**src/rtl/branch_predictor_btb_pkg.sv**
```systemverilog
// Shared types for the branch predictor.
//   BP_XLEN    : PC / data width used by the table entry layout
//   bp_cnt_e   : 2-bit direction counter encodings
//   bp_entry_t : one BTB entry (valid, is_jump, tag, target, cnt)
package branch_predictor_btb_pkg;

  localparam int BP_XLEN = 32;

  typedef enum logic [1:0] {
    CNT_SNT = 2'b00,
    CNT_WNT = 2'b01,
    CNT_WT  = 2'b10,
    CNT_ST  = 2'b11
  } bp_cnt_e;

  // The tag field is kept at full PC width and holds pc >> (IDX_W+2), so the
  // entry layout does not depend on the number of table entries. The upper
  // bits of a stored tag are always zero.
  typedef struct packed {
    logic               valid;
    logic               is_jump;
    logic [BP_XLEN-1:0] tag;
    logic [BP_XLEN-1:0] target;
    logic [1:0]         cnt;
  } bp_entry_t;

endpackage

```
**src/rtl/branch_predictor_btb_sat_counter.sv**
```systemverilog
// bp_sat_counter: next value of a 2-bit saturating direction counter.
//   cnt      in  2  current counter value
//   taken    in  1  resolved direction
//   cnt_next out 2  cnt+1 (stops at 11) if taken, cnt-1 (stops at 00) if not
module bp_sat_counter
  import branch_predictor_btb_pkg::*;
(
  input  logic [1:0] cnt,
  input  logic       taken,
  output logic [1:0] cnt_next
);

  always_comb begin
    cnt_next = cnt;
    if (taken) begin
      if (cnt != CNT_ST) cnt_next = cnt + 2'd1;
    end else begin
      if (cnt != CNT_SNT) cnt_next = cnt - 2'd1;
    end
  end

endmodule

```
**src/rtl/branch_predictor_btb.sv**
```systemverilog
// branch_predictor_btb: direct-mapped BTB with 2-bit direction counters.
// IF looks up the fetch PC combinationally every cycle; EX reports resolved
// branches/jumps, which update the table and statistics on the clock edge.
//   clk, rst_n                 clock, asynchronous active-low reset
//   if_pc                      fetch PC
//   pred_taken, pred_target    prediction for if_pc
//   ex_valid, ex_stall         EX instruction present / pipeline stalled
//   ex_is_branch, ex_is_jump   instruction class in EX
//   ex_pc, ex_taken, ex_target resolved outcome
//   ex_pred_taken/_target      prediction carried down from IF
//   mispredict, redirect_pc    flush request and correct next PC
//   bp_clear                   invalidate all entries on next edge
//   stat_branches/_mispred     saturating statistics counters
// XLEN must match BP_XLEN from the package (entry layout).
module branch_predictor_btb
  import branch_predictor_btb_pkg::*;
#(
  parameter int         XLEN     = BP_XLEN,
  parameter int         ENTRIES  = 16,
  parameter logic [1:0] CNT_INIT = CNT_WT,
  parameter int         STAT_W   = 32
) (
  input  logic              clk,
  input  logic              rst_n,
  input  logic [XLEN-1:0]   if_pc,
  output logic              pred_taken,
  output logic [XLEN-1:0]   pred_target,
  input  logic              ex_valid,
  input  logic              ex_stall,
  input  logic              ex_is_branch,
  input  logic              ex_is_jump,
  input  logic [XLEN-1:0]   ex_pc,
  input  logic              ex_taken,
  input  logic [XLEN-1:0]   ex_target,
  input  logic              ex_pred_taken,
  input  logic [XLEN-1:0]   ex_pred_target,
  output logic              mispredict,
  output logic [XLEN-1:0]   redirect_pc,
  input  logic              bp_clear,
  output logic [STAT_W-1:0] stat_branches,
  output logic [STAT_W-1:0] stat_mispred
);

  localparam int IDX_W = $clog2(ENTRIES);

  bp_entry_t        entries  [ENTRIES];
  logic [1:0]       cnt_upd  [ENTRIES];

  logic [IDX_W-1:0] if_idx;
  logic [XLEN-1:0]  if_tag;
  bp_entry_t        if_ent;
  logic             if_hit;

  logic [IDX_W-1:0] ex_idx;
  logic [XLEN-1:0]  ex_tag;
  bp_entry_t        ex_ent;
  logic             ex_hit;
  logic             upd;

  // Lookup: reads the registered table only, so a same-cycle update to the
  // same index is not visible until the following cycle.
  assign if_idx = if_pc[IDX_W+1:2];
  assign if_tag = if_pc >> (IDX_W + 2);
  assign if_ent = entries[if_idx];
  assign if_hit = if_ent.valid && (if_ent.tag == if_tag);

  assign pred_taken  = if_hit && (if_ent.is_jump || if_ent.cnt[1]);
  assign pred_target = if_hit ? if_ent.target : (if_pc + XLEN'(4));

  // Gating with rst_n keeps mispredict low for the whole reset window, even
  // if EX inputs are still toggling.
  assign upd = rst_n && ex_valid && !ex_stall && (ex_is_branch || ex_is_jump);

  assign mispredict = upd && ((ex_taken != ex_pred_taken) ||
                              (ex_taken && (ex_target != ex_pred_target)));
  assign redirect_pc = ex_taken ? ex_target : (ex_pc + XLEN'(4));

  assign ex_idx = ex_pc[IDX_W+1:2];
  assign ex_tag = ex_pc >> (IDX_W + 2);
  assign ex_ent = entries[ex_idx];
  assign ex_hit = ex_ent.valid && (ex_ent.tag == ex_tag);

  for (genvar i = 0; i < ENTRIES; i++) begin : g_entry
    bp_entry_t ent_q;
    logic      sel;

    assign sel        = upd && (ex_idx == IDX_W'(i));
    assign entries[i] = ent_q;

    bp_sat_counter u_cnt (
      .cnt      (ent_q.cnt),
      .taken    (ex_taken),
      .cnt_next (cnt_upd[i])
    );

    always_ff @(posedge clk or negedge rst_n) begin
      if (!rst_n) begin
        ent_q     <= '0;
        ent_q.cnt <= CNT_INIT;
      end else if (!ex_stall) begin
        if (sel) begin
          if (ex_hit) begin
            ent_q.cnt <= cnt_upd[i];
            if (ex_taken) begin
              ent_q.target  <= ex_target;
              ent_q.is_jump <= ex_is_jump;
            end
          end else if (ex_taken) begin
            ent_q.valid   <= 1'b1;
            ent_q.is_jump <= ex_is_jump;
            ent_q.tag     <= ex_tag;
            ent_q.target  <= ex_target;
            ent_q.cnt     <= ex_is_jump ? CNT_ST : CNT_INIT;
          end
        end
        // Placed after the update so a simultaneous clear leaves the entry invalid.
        if (bp_clear) ent_q.valid <= 1'b0;
      end
    end
  end

  always_ff @(posedge clk or negedge rst_n) begin
    if (!rst_n) begin
      stat_branches <= '0;
      stat_mispred  <= '0;
    end else begin
      if (upd && (stat_branches != '1))
        stat_branches <= stat_branches + STAT_W'(1);
      if (mispredict && (stat_mispred != '1))
        stat_mispred <= stat_mispred + STAT_W'(1);
    end
  end

endmodule

```
**config.mk**
```make
export PLATFORM = asap7
export DESIGN_NAME = branch_predictor_btb
export DESIGN_NICKNAME = d
export VERILOG_FILES = /design/src/rtl/branch_predictor_btb_pkg.sv /design/src/rtl/branch_predictor_btb_sat_counter.sv /design/src/rtl/branch_predictor_btb.sv
export SDC_FILE = /design/constraint.sdc
export NUM_CORES = 2
export LEC_CHECK = 0
export ABC_AREA = 1
export ABC_CLOCK_PERIOD_IN_PS = 690
export BUFFER_PORTS_ARGS = -buffer_cell BUFx2_ASAP7_75t_R
export CAP_MARGIN = 10
export CORE_MARGIN = 1
export CORE_UTILIZATION = 54
export CORNER = TC
export CTS_CLUSTER_SIZE = 12
export DETAILED_ROUTE_END_ITERATION = 6
export GPL_TIMING_DRIVEN = 1
export PLACE_DENSITY_LB_ADDON = 0.05
export SYNTH_ARGS = -nofsm -noshare
export SYNTH_HDL_FRONTEND = slang
export SYNTH_SLANG_ARGS = --single-unit
```
**constraint.sdc**
```tcl
# times in ps, capacitances in fF
create_clock -name clk -period 690 [get_ports clk]
set_clock_uncertainty 10 [all_clocks]
set_input_delay 34.5 -clock clk [delete_from_list [all_inputs] [get_ports clk]]
set_output_delay 34.5 -clock clk [all_outputs]
set_load 0.5 [all_outputs]
```
==> flow_summary.toml <==
[placement]
io_buffers = 266
hpwl_mm = 21.38
globalplace.congestion = 0.6397
pre_cts_ws_ps = 49.02

[route]
drt_iter0_markers = 1870
firstDrtPassIters = 7
drcViolationCount = 0
num_vias = 81800
postRouteAntennaNets = 0
routed_wl_mm = 33.33
routedWlPerCell_um = 3.465
vias_per_cell = 8.505

[timing]
drv_slew = 96
finalCritPeriodShare_pct = 93.67
max_freq_mhz = 1547
fin_ws_ps = 43.67
hold_viol_final = 0
whs_ps = 17.28
tightest_slew_ps = 354.2
rsz0062_at_grt = "false"
fin_tns_setup_ps = 0
post-route-min-period_ps = 646.3
setup_violations = 0
slew_headroom_pct = -10.68

[pwr]
pwr-share-clk_pct = 42.0
power.density_nw_per_um2 = 4457
cellInternalPower_w = 0.003527
combPwrFrac_pct = 22.5
p_sw_share_pct = 30.78
seqPwrFrac_pct = 35.5
switching_power_w = 0.001569
ir_drop_uv = 2919
p_leak_nw = 848.2

[worst_setup_path]
critPathLaunchType = "primary input"
crit_type = "in2out"
rrSetupSlack_ps = 87
crit_path_end_kind = "primary output"
cp_data_arrival_time_ps = 602
cp_num_buf_inv = 6
max_stage_delay_ps = 57
path_cells = "BUFx8 -> INVx4 -> BUFx10 -> BUFx10 -> OA21x2 -> INVx1 -> AO21x1 -> OA211x2 -> OR3x1 -> OAI21x1 -> NAND2x1 -> NAND2x1 -> BUFx2"
crit_fanout = 112
crit_end = "pred_target[20]"
worst-r2r-cell-count = 16
critPathRequiredTime_ps = 646
timing.rr.start = "stat_mispred[1]$_DFFE_PN0P_"
cp_slowest_cell = "BUFx10"
cp-startpoint = "if_pc[2]"
path_delay_family = "buffers and inverters"
r2r_end = "stat_mispred[29]$_DFFE_PN0P_"
cp.depth = 13

[cells_and_area]
area_delta_synth_final_pct = 10.31
layout_commonest_cell = "NOR2x1"
layout_common_cells = "1,220 x NOR2x1, 1,056 x DFFASRHQNx1, 1,056 x TIEHIx1"
n_antenna_cell = 0
nets = 9347
drive_above_1_share_pct = 19.45
fin_util_pct = 60.14

[yosys]
synth_area_um2 = 1037
synth.top_cells.by_area = "DFFASRHQNx1 39%, NOR2x1 10%, AO21x1 7.6%, NAND2x1 6.3%, OAI21x1 5.9%"
ys_seq_area_share_pct = 38.62
yosysUniqueCellTypes = 45
synth_top_cell_area_share_pct = 38.62
yosysWarnings = 1
synthFlopType = "DFFASRHQNx1"
syn_inst = 8048
async_flop_share_pct = 100.0
yosys.area.top_type = "DFFASRHQNx1"
synth.avg_cell_area_um2 = 0.1288
ys_seq_elements = 1056

[cts]
clkTransAtPathRegs_ps = 13
cts_setup_buffers = 0
cts_max_level = 3
cts.sink_count = 1056
ctsRootBufferMaster = "BUFx16f"
tritoncts = "done"
cts_made_buffers = 97
clockBufferDepth = 3
clk_latency_ps = 108

[outcome]
status = "finished with violations"
violations = "slew limit"

[global_route]
first_global_vias = 69160
grt_pass1_wl_mm = 46.64
grt_max_degree = 125
grt.total_usage_pct = 18.54
grt-ovfl-total = 0

[die]
core_area_um2 = 1901
die-area_um2 = 2099
io_pins = 267
start_util_pct = 54.52
die_x_um = 45.81
rows = 161
die_y_um = 45.81

[worst_hold_path]
min_path_type = "in2reg"

[job]
maxCapViolations = 0
power by group through the flow:
stage	registers [W]	logic [W]	clock network, W
floorplan	0.00181	0.000903	0
global placement	0.00183	0.00110	0
detailed placement	0.00183	0.00111	0
CTS	0.00181	0.00113	0.00213
global route	0.00182	0.00119	0.00220
finish	0.00181	0.00115	0.00214
cell usage after synthesis (6+ instances only):
master       number
AND2x2          142
AND3x1          308
AND4x1           21
AND5x1            6
AO21x1          898
AO221x1          26
AO22x1           27
AO32x1           24
AOI21x1         351
AOI221x1          9
AOI22x1          44
BUFx12f           6
BUFx2           528
BUFx3            54
BUFx5            11
BUFx6f           25
DFFASRHQNx1    1056
INVx1           882
NAND2x1         749
NAND3x1          77
NOR2x1         1220
NOR2x2           11
NOR3x1           34
OA211x2         123
OA21x2          554
OA22x2           35
OAI21x1         527
OAI22x1          15
OR2x2             6
OR3x1            90
OR4x1            14
XOR2x2          137
stage by stage:
step / instance area (um2) / power [W] / cells
2_1_floorplan: 1083 / 0.002716 / 9103
3_3_place_gp: 1085 / 0.002932 / 9327
3_5_place_dp: 1085 / 0.002940 / 9327
4_1_cts: 1143 / 0.005073 / 9617
5_1_grt: 1143 / 0.005206 / 9618
6_report: 1143 / 0.005097 / 9618
registers in the layout (all words and copies together), names as in the netlist:
signal	cells
entries	992
stat_branches	32
stat_mispred	32
repair_timing:
action                                 4_1_cts  5_1_grt
resized for setup                            0        0
hold buffers                               186        0
endpoints found under the hold margin     1005        0
layout make-up:
| type | instances | area, um2 |
|---|---|---|
| Inverter | 891 | 39.75 |
| Timing Repair Buffer | 642 | 55.02 |
| Multi-Input combinational cell | 5466 | 546.2 |
| Clock inverter | 6 | 2.391 |
| Fill cell | 10580 | 757.9 |
| Sequential cell | 1056 | 400.3 |
| Clock buffer | 98 | 41.82 |
| Tie cell | 1056 | 46.19 |
| Tap cell | 403 | 11.75 |
worst min-delay path: stages:
cell	delay, ps
BUFx2	18
BUFx2	23
BUFx2	38
OA21x2	31
cells by family (layout without fill, tap and decap cells):
kind of cell / count (synthesis) / in the layout / synth area share (%)
xor gates and xnor gates: 139 / 139 / 2.151
DFF: 1056 / 1056 / 38.62
other: 1 / 1056 / 0.004220
AOI/OAI and AO/OA: 2640 / 2640 / 26.90
and+or+nand+nor: 2687 / 2687 / 23.64
buffers and inverters: 1525 / 1637 / 8.681
worst min-delay path by stage:
stage                        startpoint                        end  slack (ps)  depth (start not counted)
final                     ex_target[19]   entries[633]$_DFFE_PN0P_          17                          4
after global routing      ex_target[19]   entries[429]$_DFFE_PN0P_           8                          4
after CTS                     ex_pc[14]   entries[382]$_DFFE_PN0P_         0.1                          4
after detailed placement          rst_n   entries[390]$_DFFE_PN0P_          25                          1
after global placement            rst_n   entries[390]$_DFFE_PN0P_          25                          1
after floorplan                   rst_n  entries[1021]$_DFFE_PN1P_          -2                          0
metal layers:
layer  vias up  global-route usage [%]  wire length, um
M3        7060                   39.13            16730
M7           -                  0.2201               46
M5          25                   3.919             1147
M1       27500                       -                -
M4         721                   6.386             4954
M2       46480                   41.25            10400
M6          12                 0.01744               45
No activity file was read; power rests on OpenSTA's default activity.
